--- src/rtl/s2c_pkg.sv ---
// Shared types and constants for the s2c function-call arbiter.
// Pure declarations, no logic.
// No flow control of its own.
package s2c_pkg;

    // Sequencer states: one call in flight at a time
    typedef enum logic [1:0] {
        IDLE  = 2'd0,
        ISSUE = 2'd1,
        WAIT  = 2'd2,
        RESP  = 2'd3
    } state_t;

    typedef logic [31:0] uint32;

    // Return codes seen by requesters; anything else comes from the callee
    localparam uint32 RET_DATA = 32'd0;
    localparam uint32 RET_END  = 32'd1;
    localparam uint32 RET_TMO  = 32'd2;

endpackage

--- src/rtl/rr_pick.sv ---
// Round-robin picker: first set request at or after the pointer, wrapping.
// Purely combinational, zero latency.
// No backpressure; the caller decides when to consume the grant.
module rr_pick #(
    parameter  int NREQ = 4,
    localparam int IW   = $clog2(NREQ)
) (
    input  logic [NREQ-1:0] req_i,
    input  logic [IW-1:0]   ptr_i,
    output logic [NREQ-1:0] gnt_o,
    output logic [IW-1:0]   idx_o,
    output logic            any_o
);

    // Candidate index ptr+k, kept one bit wider so the wrap compare cannot overflow
    logic [IW:0]   cand;
    logic [IW-1:0] cidx;

    // Scan outward from the pointer; the first hit wins and later hits are ignored
    always_comb begin
        gnt_o = '0;
        idx_o = '0;
        any_o = 1'b0;
        cand  = '0;
        cidx  = '0;
        for (int k = 0; k < NREQ; k++) begin
            cand = {1'b0, ptr_i} + (IW+1)'(k);
            if (cand >= (IW+1)'(NREQ)) begin
                cand = cand - (IW+1)'(NREQ);
            end
            cidx = cand[IW-1:0];
            if (!any_o && req_i[cidx]) begin
                any_o = 1'b1;
                idx_o = cidx;
                gnt_o = NREQ'(1) << cidx;
            end
        end
    end

endmodule

--- src/rtl/s2c_call_arb.sv ---
// Shares one s2cif call channel among NREQ drivers, one call in flight at a time.
// Latency: req to rsp_vld is 3 cycles plus bridge accept/complete time; hung calls end after TMO cycles.
// Backpressure: call_vld holds with stable id/fn until call_rdy; requesters hold req until their rsp_vld.
module s2c_call_arb
    import s2c_pkg::*;
#(
    parameter int NREQ = 4,
    parameter int DW   = 32,
    parameter int FNW  = 8,
    parameter int TMO  = 1024
) (
    input  logic              clk,
    input  logic              rst,
    input  logic [NREQ-1:0]   req_i,
    input  logic [NREQ*FNW-1:0] req_fn_i,
    output logic [NREQ-1:0]   rsp_vld_o,
    output uint32             rsp_ret_o,
    output logic [DW-1:0]     rsp_data_o,
    output logic              call_vld_o,
    output logic [7:0]        call_id_o,
    output logic [FNW-1:0]    call_fn_o,
    input  logic              call_rdy_i,
    input  logic              done_vld_i,
    input  uint32             done_ret_i,
    input  logic [DW-1:0]     done_data_i,
    output logic              busy_o,
    output logic              tmo_err_o
);

    localparam int IW = $clog2(NREQ);
    localparam int CW = $clog2(TMO) + 1;

    state_t          state_q, state_d;
    logic [CW-1:0]   cnt_q, cnt_d;
    logic [IW-1:0]   gidx_q, gidx_d;
    logic [IW-1:0]   ptr_q, ptr_d;
    logic [7:0]      call_id_q, call_id_d;
    logic [FNW-1:0]  call_fn_q, call_fn_d;
    uint32           ret_q, ret_d;
    logic [DW-1:0]   data_q, data_d;
    logic            tmo_err_q, tmo_err_d;

    logic [NREQ-1:0] pick_gnt;
    logic [IW-1:0]   pick_idx;
    logic            pick_any;
    logic [FNW-1:0]  pick_fn;
    logic            tmo_hit;

    rr_pick #(.NREQ(NREQ)) u_pick (
        .req_i (req_i),
        .ptr_i (ptr_q),
        .gnt_o (pick_gnt),
        .idx_o (pick_idx),
        .any_o (pick_any)
    );

    // Function number of the requester the picker selected
    always_comb begin
        pick_fn = '0;
        for (int i = 0; i < NREQ; i++) begin
            if (pick_gnt[i]) begin
                pick_fn = req_fn_i[i*FNW +: FNW];
            end
        end
    end

    // The same counter guards both the accept wait and the completion wait
    assign tmo_hit = (cnt_q == CW'(TMO - 1));

    // State register
    always_ff @(posedge clk or posedge rst) begin
        if (rst) begin
            state_q <= IDLE;
        end else begin
            state_q <= state_d;
        end
    end

    // Next-state: a real completion beats an expiry landing in the same cycle
    always_comb begin
        state_d = state_q;
        case (state_q)
            IDLE:    if (pick_any) state_d = ISSUE;
            ISSUE:   if (call_rdy_i) state_d = WAIT;
                     else if (tmo_hit) state_d = RESP;
            WAIT:    if (done_vld_i || tmo_hit) state_d = RESP;
            RESP:    state_d = IDLE;
            default: state_d = IDLE;
        endcase
    end

    // Datapath next values: grant latch, timeout count, response capture, pointer advance
    always_comb begin
        cnt_d     = cnt_q;
        gidx_d    = gidx_q;
        ptr_d     = ptr_q;
        call_id_d = call_id_q;
        call_fn_d = call_fn_q;
        ret_d     = ret_q;
        data_d    = data_q;
        tmo_err_d = tmo_err_q;
        case (state_q)
            IDLE: begin
                if (pick_any) begin
                    gidx_d    = pick_idx;
                    call_id_d = 8'(pick_idx);
                    call_fn_d = pick_fn;
                    cnt_d     = '0;
                end
            end
            ISSUE: begin
                if (call_rdy_i) begin
                    cnt_d = '0;
                end else if (tmo_hit) begin
                    ret_d     = RET_TMO;
                    data_d    = '0;
                    tmo_err_d = 1'b1;
                end else begin
                    cnt_d = cnt_q + CW'(1);
                end
            end
            WAIT: begin
                if (done_vld_i) begin
                    ret_d  = done_ret_i;
                    data_d = done_data_i;
                end else if (tmo_hit) begin
                    ret_d     = RET_TMO;
                    data_d    = '0;
                    tmo_err_d = 1'b1;
                end else begin
                    cnt_d = cnt_q + CW'(1);
                end
            end
            RESP: begin
                ptr_d = (gidx_q == IW'(NREQ - 1)) ? '0 : gidx_q + IW'(1);
            end
            default: ;
        endcase
    end

    // Datapath registers; reset discards any call in flight
    always_ff @(posedge clk or posedge rst) begin
        if (rst) begin
            cnt_q     <= '0;
            gidx_q    <= '0;
            ptr_q     <= '0;
            call_id_q <= '0;
            call_fn_q <= '0;
            ret_q     <= '0;
            data_q    <= '0;
            tmo_err_q <= 1'b0;
        end else begin
            cnt_q     <= cnt_d;
            gidx_q    <= gidx_d;
            ptr_q     <= ptr_d;
            call_id_q <= call_id_d;
            call_fn_q <= call_fn_d;
            ret_q     <= ret_d;
            data_q    <= data_d;
            tmo_err_q <= tmo_err_d;
        end
    end

    // Outputs decoded from state; the response strobe goes only to the granted requester
    always_comb begin
        rsp_vld_o  = '0;
        call_vld_o = 1'b0;
        busy_o     = (state_q != IDLE);
        if (state_q == RESP) begin
            rsp_vld_o = NREQ'(1) << gidx_q;
        end
        if (state_q == ISSUE) begin
            call_vld_o = 1'b1;
        end
    end

    assign call_id_o  = call_id_q;
    assign call_fn_o  = call_fn_q;
    assign rsp_ret_o  = ret_q;
    assign rsp_data_o = data_q;
    assign tmo_err_o  = tmo_err_q;

endmodule
--- config.mk ---
export PLATFORM = ihp-sg13g2
export DESIGN_NAME = s2c_call_arb
export DESIGN_NICKNAME = d
export VERILOG_FILES = /design/src/rtl/s2c_pkg.sv /design/src/rtl/rr_pick.sv /design/src/rtl/s2c_call_arb.sv
export SDC_FILE = /design/constraint.sdc
export NUM_CORES = 1
export LEC_CHECK = 0
export ABC_AREA = 1
export BUFFER_PORTS_ARGS = -buffer_cell sg13g2_buf_2
export CORE_MARGIN = 20
export CORE_UTILIZATION = 47
export CTS_CLUSTER_SIZE = 4
export DETAILED_ROUTE_END_ITERATION = 8
export GPL_ROUTABILITY_DRIVEN = 1
export GPL_TIMING_DRIVEN = 0
export PLACE_DENSITY_LB_ADDON = 0.1
export SYNTH_ARGS = -nofsm -noshare
export SYNTH_HDL_FRONTEND = slang
export SYNTH_SLANG_ARGS = --single-unit
--- constraint.sdc ---
create_clock -name clk -period 2.4 [get_ports clk]
set_clock_uncertainty 0.15 [all_clocks]
set_input_delay 0.48 -clock clk [delete_from_list [all_inputs] [get_ports clk]]
set_output_delay 0.48 -clock clk [all_outputs]
set_load 0.02 [all_outputs]
# Yosys cells after proc, flatten, opt, wreduce, memory -nomap -nowiden
# Cells that the tools add are included.
dict set report word_totals {
  input_bits 104
  elab_cells 109
  regBits 90
  out_inout_bits 87
}
dict set report op_classes {
  n_reduce_logical 16
  n_eq_ne 10
  n_shift 5
  add_sub_neg 9
  n_mux 53
  n_lt_le_gt_ge 8
}
# cell count
set ops {}
lappend ops {{$mux W32} 6}
lappend ops {{$pmux W32 S2} 2}
lappend ops {{$mux W11} 4}
lappend ops {{$pmux W11 S3} 1}
lappend ops {{$mux W8} 4}
lappend ops {{$mux W2} 13}
lappend ops {{$mux W4} 5}
lappend ops {{$shl A1 B2 Y4 const A} 5}
lappend ops {{$lt A2 B3 Y1 const B} 4}
lappend ops {{$mux W1} 12}
lappend ops {{$add A11 B1 Y11 const B} 1}
lappend ops {{$eq A11 B10 Y1 const B} 1}
lappend ops {{$ge A3 B3 Y1 const B} 3}
lappend ops {{$reduce_and A3 Y1} 3}
lappend ops {{$bmux W1 S2} 4}
lappend ops {{$ne A2 B2 Y1 const B} 4}
lappend ops {{$pmux W2 S4} 1}
lappend ops {{$sub A2 B1 Y2 const B} 4}
lappend ops {{$add A2 B2 Y3 const B} 2}
lappend ops {{$eq A2 B2 Y1 const B} 3}
lappend ops {{$reduce_and A2 Y1} 2}
lappend ops {{$reduce_bool A2 Y1} 2}
lappend ops {{$add A2 B1 Y3 const B} 1}
lappend ops {{$ge A2 B3 Y1 const B} 1}
lappend ops {{other kinds (9)} 13}

# Depth between registers and ports, before layout
# Gate-level depths: netlist of run 1.
dict set report depth {
  depth_word 18
  ltp_mapped 15
  mapped_depth_nobuf 13
}

# Hierarchy
# A second synthesis of run 1 with hierarchy kept.
dict set report hier_totals {
  cells_unflattened 725
  hier_area_um2 9760.9
}
# mod cells_per_inst seq_area_each_um2 n_inst area_each_um2
set modules_own_cells {}
lappend modules_own_cells {s2c_call_arb 637 4409.0 1 8966.2}
lappend modules_own_cells {rr_pick 88 0.0 1 794.7}

# Worst setup path after synthesis of run 1
# Ideal clock, no wire load.
dict set report synth_path {
  path_kind {input to register}
  from {input port req_i[2]}
  to {register state_q[0]}
  cell_stages 13
  setup_slack_ns 0.814
  arrival_time_ns 1.309
  required_ns 2.123
  setup_time_ns 0.127
  n_path_buf 1
  path_cell_list {nor2_1 -> nor2_1 -> nor2_2 -> nand2_1 -> nor2_1 -> inv_1 -> nand3_1 -> buf_2 -> nor2_2 -> inv_2 -> nor2_1 -> nand2_1 -> o21ai_1}
}
dict set report synth_between {
  elab_chain_cells 14
  word_cells_on_any_way 20
  classes_between {eq/ne: 1; mux: 12; reduce/logical: 7}
}
# item line_no
set synth_rtl {}
lappend synth_rtl {{start: declaration} s2c_call_arb.sv:14} ;# input logic [NREQ-1:0] req_i,
lappend synth_rtl {{$bmux W1 S2} rr_pick.sv:32} ;# if (!any_o && req_i[cidx]) begin
lappend synth_rtl {{$mux W1 (implied by the code)} rr_pick.sv:32}
lappend synth_rtl {{$mux W1} rr_pick.sv:32}
lappend synth_rtl {{$logic_not A1 Y1} rr_pick.sv:32}
lappend synth_rtl {{$logic_and A1 B1 Y1} rr_pick.sv:32}
lappend synth_rtl {{$mux W1} rr_pick.sv:32}
lappend synth_rtl {{$logic_not A1 Y1} rr_pick.sv:32}
lappend synth_rtl {{$logic_and A1 B1 Y1} rr_pick.sv:32}
lappend synth_rtl {{$mux W1} rr_pick.sv:32}
lappend synth_rtl {{$logic_not A1 Y1} rr_pick.sv:32}
lappend synth_rtl {{$logic_and A1 B1 Y1} rr_pick.sv:32}
lappend synth_rtl {{$mux W1 *} rr_pick.sv:32}
lappend synth_rtl {{$ne A2 B2 Y1 (no line) *} --}
lappend synth_rtl {{$reduce_and A3 Y1 (no line) *} --}
lappend synth_rtl {{end signal: assignment} s2c_call_arb.sv:75} ;# state_q <= state_d;
lappend synth_rtl {{end: declaration} s2c_call_arb.sv:33} ;# state_t state_q, state_d;
# Every way passes the cells marked *; elsewhere a longest branch is shown, timed or not. The select of a mux whose other input is x is not followed.
# A chain may end at the register's enable or synchronous reset.

# Worst setup path after layout of run 1
dict set report layout_path {
  from {register cnt_q[0]}
  to {register data_q[24] (netlist: rsp_data_o[24])}
}
dict set report layout_between {
  elab_chain_cells 4
  word_cells_on_any_way 5
  classes_between {eq/ne: 1; mux: 4}
}
# item line_no
set layout_rtl {}
lappend layout_rtl {{start: declaration} s2c_call_arb.sv:34} ;# logic [CW-1:0] cnt_q, cnt_d;
lappend layout_rtl {{start signal: assignment} s2c_call_arb.sv:153} ;# cnt_q <= cnt_d;
lappend layout_rtl {{$eq A11 B10 Y1 *} s2c_call_arb.sv:68} ;# assign tmo_hit = (cnt_q == CW'(TMO - 1));
lappend layout_rtl {{$mux W32 *} --}
lappend layout_rtl {{$mux W32, on equally long branches} --}
lappend layout_rtl {{$pmux W32 S2 *} --}
lappend layout_rtl {{end signal: assignment} s2c_call_arb.sv:159} ;# data_q <= data_d;
lappend layout_rtl {{end: declaration} s2c_call_arb.sv:40} ;# logic [DW-1:0] data_q, data_d;
# Marked as above.

==> results of run 1 <==
## kinds of logic (layout without fill, tap and decap cells)
family / Yosys count / in the layout
AND/OR/NAND/NOR: 240 / 240
AO/OA/AOI/OAI: 164 / 164
buffers and inverters: 143 / 406
flip-flops: 90 / 90
XOR/XNOR: 4 / 4
other: 1 / 6
## cell usage after synthesis (3+ instances only)
master / number
nand2_1: 74
dfrbpq_1: 90
buf_1: 37
nor2_2: 6
buf_4: 5
a21o_1: 4
a22oi_1: 64
inv_2: 3
inv_1: 89
buf_16: 3
nor2_1: 31
xnor2_1: 4
a21oi_1: 76
nand3_1: 88
nor3_1: 7
nor2b_1: 19
nand2b_1: 7
nand2_2: 4
o21ai_1: 19
buf_8: 3
## metal layers
metal,vias up,wire (µm),GRT usage
Metal1,2749,-,-
Metal2,2484,12410,0.2584
Metal3,193,10810,0.1563
Metal4,2,1125,0.003116
Metal5,-,10,0
## final timing paths
| check | slack, ns | cells after the start | to | start |
|---|---|---|---|---|
| min in group asynchronous | 0.58 | 4 | call_fn_o[6] | rst |
| max in group asynchronous | 0.92 | 6 | rsp_data_o[9] | rst |
| worst min register to register | 0.14 | 1 | tmo_err_o | tmo_err_o |
| worst max-delay path | 0.21 | 14 | rsp_data_o[24] | cnt_q[0] |
| worst min-delay path | 0.14 | 1 | tmo_err_o | tmo_err_o |
| worst max register to register | 0.21 | 14 | rsp_data_o[24] | cnt_q[0] |
## cell type report
class	instances	share of cell area
clock inverters	6	0.002703
inverters	93	0.04279
clock buffers	17	0.06201
tie cells	6	0.003604
plain buffers	50	0.04685
flip-flops and latches	90	0.3649
multi-input cells	408	0.3054
repair buffers	240	0.1718
## report_power, final
group | total [µW] | switching (µW) | internal, µW
clock network | 1470 | 470 | 1010
registers | 3150 | 276 | 2880
logic | 3150 | 1960 | 1190
## worst max-delay path: cells and delay by family (launching register included)
kind | cells | cell delay (ns)
flip-flops | 1 | 0.22
AO/OA/AOI/OAI | 1 | 0.07
buffers and inverters | 5 | 0.68
AND/OR/NAND/NOR | 8 | 0.96
## metrics by stage
step / hold WS, ns / TNS, ns / power (µW)
after floorplan: 0.1215 / 0 / 5105
after global placement: 0.1263 / -59.49 / 6032
after detailed placement: 0.1319 / 0 / 6287
after CTS: 0.1398 / 0 / 7793
after global routing: 0.1505 / 0 / 8254
final: 0.1410 / 0 / 7774
## registers in the layout, summed over array words and instances, names as in the netlist
register and count:
ptr_q 2, tmo_err_o 1, state_q 2, call_id_o 2, rsp_data_o 32, rsp_ret_o 32
call_fn_o 8, cnt_q 11
==> flow_metrics.tcl, run 1 <==
set metrics [dict create \
    root_buffer "buf_8" \
    drv_fanout 1 \
    worst_slack_ns 0.2063 \
    drc 0 \
    status "finished with violations" \
    synth_comb_area_leader "simple AND/OR/NAND/NOR gates" \
    relSlewSlack 0.8782 \
    critical_path.cell_chain "nand3_1 -> nor2_2 -> nand4_1 -> nor2_2 -> nand2_2 -> nor2_2 -> nand2_2 -> buf_8 -> buf_16 -> buf_1 -> buf_16 -> buf_1 -> nand3_1 -> a22oi_1" \
    vias 5428 \
    slew_viol_final 0 \
    multi_input_area_um2 3690 \
    violations "fanout limit" \
    drt-pass1-iter-count 4 \
    fin_crit_ns 2.194 \
    nNetsFinal 1010 \
    core_um2 18940 \
    hold_path_class "flip-flop to flip-flop" \
    dieArea_um2 32340 \
    antenna_found_initial 0 \
    dpl_cell_area_um2 11300 \
    drtAntennaViolNets 0 \
    rows 36 \
    grt_pass1_vias 5447 \
    die_w_um 179.8 \
    fmax_ghz 0.4559 \
    numClockSinks 90 \
    drt_wl_total_mm 24.35 \
    fin_util 0.6379 \
    ctsResizeCount 0 \
    synthMuxAreaShare 0 \
    cts_max_level 4 \
    cts_tree "done" \
    max_cap_viol_count 0 \
    arrival_ns 2.22 \
    cp-start-kind "flip-flop" \
    synth-seq-cells 90 \
    worstMarginPinSlew_ns 0.3054 \
    placed_cells 887 \
    initial_core_util 0.4852 \
    port-buffer-count 184 \
    final_common_cell "buf_2" \
    hpwlAfterDp_mm 19.53 \
    cts-hold-fix-buffers 0 \
    drive_gt1_frac 0.2505 \
    stdcell_count 910 \
    grt_max_degree 17 \
    ir_drop_uv 11500 \
    setup.worst_path.end_class "flip-flop" \
    synth-simple-area-share 0.2186 \
    clock_latency_ns 0.30 \
    avgSynthCellArea_um2 14.31 \
    numCtsBuffers 17 \
    grt_pass1_wl_mm 36.84 \
    drt_iter0_markers 345 \
    place.gp.congestion 0.5995 \
    cts_setup_buffers 0 \
    tap_cells 0 \
    pre_cts_ws_ns 0.2321 \
    final_cell_mix "buf_2 (186), inv_1 (95), buf_1 (93), dfrbpq_1 (90), nand3_1 (88)" \
    die_y_um 179.8 \
    yosysTopAreaCellShare 0.4799 \
    synth_cell_type_count 26 \
    ys_seq_area_frac 0.4799 \
    syn2layout_area_growth_pct 31.49 \
    vias_per_cell 5.965 \
    synth_xor_area_frac 0.006320 \
    synth_compound_area_frac 0.1765 \
    critical-path-max-stage-delay_ns 0.23 \
    power_density_nw_per_um2 643.4 \
    grt_use_total 0.1015 \
    crit_type "flip-flop to flip-flop" \
    crit_fanout 8 \
    setup_violations 0 \
    min_period_over_period 0.9140 \
    grt_overflow 0 \
    synth.area.top_cells "dfrbpq_1 (48%), nand3_1 (8.7%), a22oi_1 (7.6%)" \
    critPathRequiredTime_ns 2.42 \
    wl_per_cell_um 26.76 \
    syn_area_um2 9190 \
    antenna_cells 0 \
    rsz0062_at_grt "no" \
    final_area_um2 12080 \
    yosysWarnings 1 \
    cts_buffer_depth 2 \
    p_leak_uw 0.5148 \
    regArea_um2 4409 \
    ys.flop_type "dfrbpq_1" \
    pin_count 191 \
    path_common_cell "nor2_2" \
    n_fill_cell 999 \
    synth_top_area_cell "dfrbpq_1" \
    syn_inst 642 \
    hold_viol 0 \
    clk_pin_slew_worst_paths_ns 0.03 \
    slowest_stage "nand4_1" \
]
No activity file was read; power rests on OpenSTA's default activity.
==> run 2, diff against run 1 <==
--- a/config.mk
+++ b/config.mk
@@ -6,7 +6,7 @@
 export NUM_CORES = 1
 export LEC_CHECK = 0
 export ABC_AREA = 1
-export BUFFER_PORTS_ARGS = -buffer_cell sg13g2_buf_2
+export BUFFER_PORTS_ARGS = -buffer_cell sg13g2_buf_4
 export CORE_MARGIN = 20
 export CORE_UTILIZATION = 47
 export CTS_CLUSTER_SIZE = 4
==> run 2 against run 1 <==
  * The flow still finishes with violations (fanout limit)
  * Largest power group is now combinational logic
  * Utilization rose by 5.3 points
  * Maximum frequency is 0.25% lower
  * Hold slack got worse by 0.0063 ns
  * Critical path type unchanged
  * Wire length increased by 1.8%
  * Setup slack worse by 0.0056 ns
  * Power is 3.8% higher
  * Non-clock buffer count grew 1
==> flow_metrics.tcl, run 2 (synthesis results as in run 1) <==
set metrics [dict create \
    setup.worst_path.end_class "flip-flop" \
    crit_fanout 8 \
    crit_type "flip-flop to flip-flop" \
    grt_max_degree 17 \
    fmax_ghz 0.4547 \
    die_y_um 179.8 \
    drtAntennaViolNets 0 \
    status "finished with violations" \
    numCtsBuffers 17 \
    hp-start "tmo_err_o" \
    rows 36 \
    antenna_found_initial 0 \
    grt_pass1_wl_mm 37.88 \
    path_common_cell "nor2_2" \
    relSlewSlack 0.8781 \
    die_w_um 179.8 \
    cts_buffer_depth 2 \
    drt_wl_total_mm 24.79 \
    rsz0062_at_grt "no" \
    critPathRequiredTime_ns 2.41 \
    syn2layout_area_growth_pct 42.47 \
    drv_fanout 1 \
    setup_violations 0 \
    port-buffer-count 184 \
    vias 5387 \
    slew_viol_final 0 \
    slowest_stage "dfrbpq_1" \
    ff2ff_path_depth 14 \
    grt_use_total 0.1036 \
    drt_iter0_markers 389 \
    cp-start-kind "flip-flop" \
    grt_overflow 0 \
    setup_tns_ns 0 \
    drc 0 \
    hpwlAfterDp_mm 20.14 \
    critical_path.cell_chain "nand3_1 -> nor2_2 -> nand4_1 -> nor2_2 -> nand2_2 -> nor2_2 -> nand2_2 -> buf_8 -> buf_16 -> buf_1 -> buf_16 -> buf_1 -> nand3_1 -> a22oi_1" \
    holdPathEnd "tmo_err_o" \
    drt-pass1-iter-count 5 \
    fin_crit_ns 2.199 \
    violations "fanout limit" \
    power_density_nw_per_um2 616.5 \
    antenna_cells 0 \
    final_common_cell "buf_4" \
    cts_tree "done" \
    hold_path_depth 1 \
    ir_drop_uv 16940 \
    reg2reg_slack_ns 0.20 \
    dieArea_um2 32340 \
    n_fill_cell 907 \
    core_um2 18940 \
    max_cap_viol_count 0 \
    numClockSinks 90 \
    min_period_over_period 0.9164 \
    stdcell_count 911 \
    wl_per_cell_um 27.22 \
    initial_core_util 0.4852 \
    hold_viol 0 \
    r2r_end "rsp_data_o[24]" \
    p_leak_uw 0.4825 \
    arrival_ns 2.21 \
    vias_per_cell 5.913 \
    final_cell_mix "buf_4 (189), inv_1 (95), buf_1 (94), dfrbpq_1 (90), nand3_1 (88)" \
    clk_pin_slew_worst_paths_ns 0.03 \
    worstMarginPinSlew_ns 0.3056 \
    grt_pass1_vias 5548 \
    critical-path-max-stage-delay_ns 0.22 \
    place.gp.congestion 0.5902 \
    clock_latency_ns 0.29 \
    root_buffer "buf_8" \
    cts_max_level 4 \
    placed_cells 886 \
    nNetsFinal 1011 \
    tap_cells 0 \
    drive_gt1_frac 0.2503 \
    fin_util 0.6912 \
    reg2reg_from "cnt_q[0]" \
    pin_count 191 \
    hold_path_class "flip-flop to flip-flop" \
]
==> run 2: cell types whose count changed in the layout (fill, tap and decap cells not counted) <==
| cell | change |
|---|---|
| buf_1 | +1 |
| buf_4 | +184 |
| buf_2 | -184 |
==> run 2: power breakdown <==
part	switching (µW)	internal (µW)	total (µW)
Sequential	298	2880	3180
Combinational	1960	1460	3420
Clock	473	1000	1480
Total	2730	5340	8070
==> run 2: worst max-delay path by stage <==
stage	end	start	cells after the start	slack, ns
after floorplan	call_fn_o[0]	rst	1	0.007
after global placement	rsp_ret_o[28]	rst	2	-0.69
after detailed placement	rsp_ret_o[11]	cnt_q[0]	14	0.19
after CTS	rsp_data_o[28]	cnt_q[0]	14	0.18
after global routing	rsp_data_o[28]	cnt_q[0]	14	0.02
final	rsp_data_o[24]	cnt_q[0]	14	0.20
==> run 2: timing repair <==
action,in CTS,in global routing
hold buffers,0,0
setup endpoints to repair,0,5
setup buffers,0,2
gates resized for setup,0,0
==> run 2: cell type report <==
| cell class | instances | area [µm²] | share of cell area |
|---|---|---|---|
| Inverter | 93 | 517.1 | 0.03950 |
| Buffer | 50 | 566.1 | 0.04324 |
| Sequential cell | 90 | 4409 | 0.3368 |
| Multi-Input combinational cell | 408 | 3690 | 0.2819 |
| Clock inverter | 6 | 32.66 | 0.002494 |
| Clock buffer | 17 | 749.3 | 0.05723 |
| Tie cell | 6 | 43.55 | 0.003326 |
| Timing Repair Buffer | 241 | 3084 | 0.2356 |
==> run 2: metal layers <==
layer | routed length [µm] | share of wire | global-route usage | vias to the layer above
Metal1 | - | - | - | 2754
Metal3 | 10900 | 0.44 | 0.1572 | 134
Metal5 | 0 | 0 | 0 | -
Metal2 | 13160 | 0.53 | 0.2700 | 2499
Metal4 | 736 | 0.030 | 0 | 0
==> run 2: critical path, delay by kind of cell, from the launching register on <==
| kind | cells | cell delay, ns |
|---|---|---|
| simple gates | 8 | 0.96 |
| flops | 1 | 0.22 |
| compound gates | 1 | 0.07 |
| buf+inv | 5 | 0.70 |
==> run 2: stage by stage <==
step	hold WS, ns	setup slack [ns]	power, µW	area [µm²]
floorplan	0.1215	0.007322	5105	9226
global placement	0.1290	-0.6866	6335	11900
detailed placement	0.1282	0.1916	6606	12300
CTS	0.1361	0.1753	8097	13080
global route	0.1498	0.02380	8546	13090
finish	0.1346	0.2007	8072	13090
==> run 3, diff against run 2 <==
--- a/config.mk
+++ b/config.mk
@@ -6,11 +6,11 @@
 export NUM_CORES = 1
 export LEC_CHECK = 0
 export ABC_AREA = 1
-export BUFFER_PORTS_ARGS = -buffer_cell sg13g2_buf_4
 export CORE_MARGIN = 20
-export CORE_UTILIZATION = 47
+export CORE_UTILIZATION = 56
 export CTS_CLUSTER_SIZE = 4
 export DETAILED_ROUTE_END_ITERATION = 8
+export DONT_BUFFER_PORTS = 1
 export GPL_ROUTABILITY_DRIVEN = 1
 export GPL_TIMING_DRIVEN = 0
 export PLACE_DENSITY_LB_ADDON = 0.1
==> run 3 against run 2 <==
  * The flow still finishes with violations (fanout limit)
  * Critical path depth did not move
  * Global-route usage about the same
  * Cell count fell by 21%
  * Largest cell class unchanged
  * Sequential share of layout area is 10 points higher
  * Combinational power down 34%
==> flow_metrics.tcl, run 3 (synthesis results as in run 1) <==
set metrics [dict create \
    status "finished with violations" \
    violations "fanout limit" \
    drtAntennaViolNets 0 \
    port-buffer-count 0 \
    max_cap_viol_count 0 \
    cts_tree "done" \
    grt_overflow 0 \
    die_y_um 168.1 \
    cts_setup_buffers 0 \
    reg2reg_slack_ns 0.19 \
    grt_pass1_wl_mm 33.06 \
    cts-hold-fix-buffers 0 \
    stdcell_count 724 \
    n_fill_cell 837 \
    ff2ff_path_depth 14 \
    syn2layout_area_growth_pct 9.279 \
    clk_pin_slew_worst_paths_ns 0.04 \
    antenna_cells 0 \
    drive_gt1_frac 0.06077 \
    critPathRequiredTime_ns 2.45 \
    crit_fanout 8 \
    die_w_um 168.1 \
    arrival_ns 2.26 \
    placed_cells 701 \
    power_density_nw_per_um2 669.7 \
    ctsResizeCount 0 \
    hold_path_depth 2 \
    rows 33 \
    antenna_found_initial 0 \
    dieArea_um2 28260 \
    drt_iter0_markers 324 \
    rsz0062_at_grt "no" \
    setup_tns_ns 0 \
    place.gp.congestion 0.5940 \
    min_period_over_period 0.9218 \
    wl_per_cell_um 30.01 \
    drc 0 \
    nNetsFinal 824 \
    fmax_ghz 0.4520 \
    cp-start-kind "flip-flop" \
    pre_cts_ws_ns 0.2258 \
    holdPathEnd "rsp_data_o[15]" \
    worst_slack_ns 0.1878 \
    hp-start "done_data_i[15]" \
    numCtsBuffers 17 \
    setup_violations 0 \
    reg2reg_from "cnt_q[0]" \
    vias 4740 \
    initial_core_util 0.5770 \
    pin_count 191 \
    drt_wl_total_mm 21.73 \
    ir_drop_uv 9338 \
    p_leak_uw 0.4246 \
    hold_path_class "input pin to flip-flop" \
    hold_viol 0 \
    tap_cells 0 \
    root_buffer "buf_4" \
    hold_slack_ns 0.1499 \
    slew_viol_final 0 \
    cts_max_level 4 \
    r2r_end "rsp_ret_o[0]" \
    cts_buffer_depth 2 \
    final_common_cell "inv_1" \
    hpwlAfterDp_mm 17.60 \
    fin_util 0.6306 \
    relSlewSlack 0.8568 \
    worstMarginPinSlew_ns 0.3591 \
    fin_crit_ns 2.212 \
    crit_type "flip-flop to flip-flop" \
    final_cell_mix "inv_1 (95), buf_1 (91), dfrbpq_1 (90), nand3_1 (88), a21oi_1 (76)" \
    grt_use_total 0.1038 \
    drv_fanout 1 \
    vias_per_cell 6.547 \
    core_um2 15930 \
    drt-pass1-iter-count 5 \
    numClockSinks 90 \
    setup.worst_path.end_class "flip-flop" \
    clock_latency_ns 0.33 \
    grt_max_degree 17 \
    grt_pass1_vias 4682 \
]
==> run 3: routing by layer <==
layer,up-vias,track usage,wire length (µm),share of wire
Metal5,-,0,3,0.00014
Metal4,2,0.001290,577,0.027
Metal3,136,0.1648,9934,0.46
Metal2,2221,0.2605,11210,0.52
Metal1,2381,-,-,-
==> run 3: worst max-delay path, cell delays in order (launching register included) <==
cell	delay, ns
dfrbpq_1	0.23
nand3_1	0.14
nor2_2	0.15
nand4_1	0.25
nor2_2	0.13
nand2_2	0.09
nor2_2	0.08
nand2_2	0.06
buf_8	0.10
buf_16	0.07
buf_1	0.22
buf_16	0.14
buf_1	0.14
nand3_1	0.08
a22oi_1	0.07
==> run 3: metrics by stage <==
step           power (µW)  instance area (µm²)
2_1_floorplan        5105                 9226
3_3_place_gp         5611                 9226
3_5_place_dp         5834                 9618
4_1_cts              6745                10040
5_1_grt              7172                10040
6_report             6726                10040
==> run 3: how the worst max path moves through the flow <==
stage / cells past startpoint / endpoint / startpoint / slack (ns)
after detailed placement: 14 / rsp_ret_o[0] / cnt_q[1] / 0.23
after floorplan: 1 / call_fn_o[0] / rst / 0.007
after global placement: 1 / call_fn_o[3] / rst / -0.58
after CTS: 14 / rsp_ret_o[0] / cnt_q[0] / 0.22
final: 14 / rsp_ret_o[0] / cnt_q[0] / 0.19
after global routing: 14 / rsp_ret_o[0] / cnt_q[0] / 0.04
==> run 3: layout make-up <==
type,instances,area (µm²),area share
clock inverter,6,32.66,0.003252
buffer,50,566.1,0.05637
clock buffer,17,391.9,0.03902
multi-input combinational,408,3690,0.3675
sequential,90,4409,0.4390
tie,6,43.55,0.004336
timing repair buffer,54,391.9,0.03902
inverter,93,517.1,0.05149
==> run 3: power by group <==
group / internal [µW] / total, µW / switching, µW
Clock: 510 / 899 / 388
Combinational: 862 / 2270 / 1410
Sequential: 2880 / 3550 / 675
Total: 4250 / 6730 / 2480
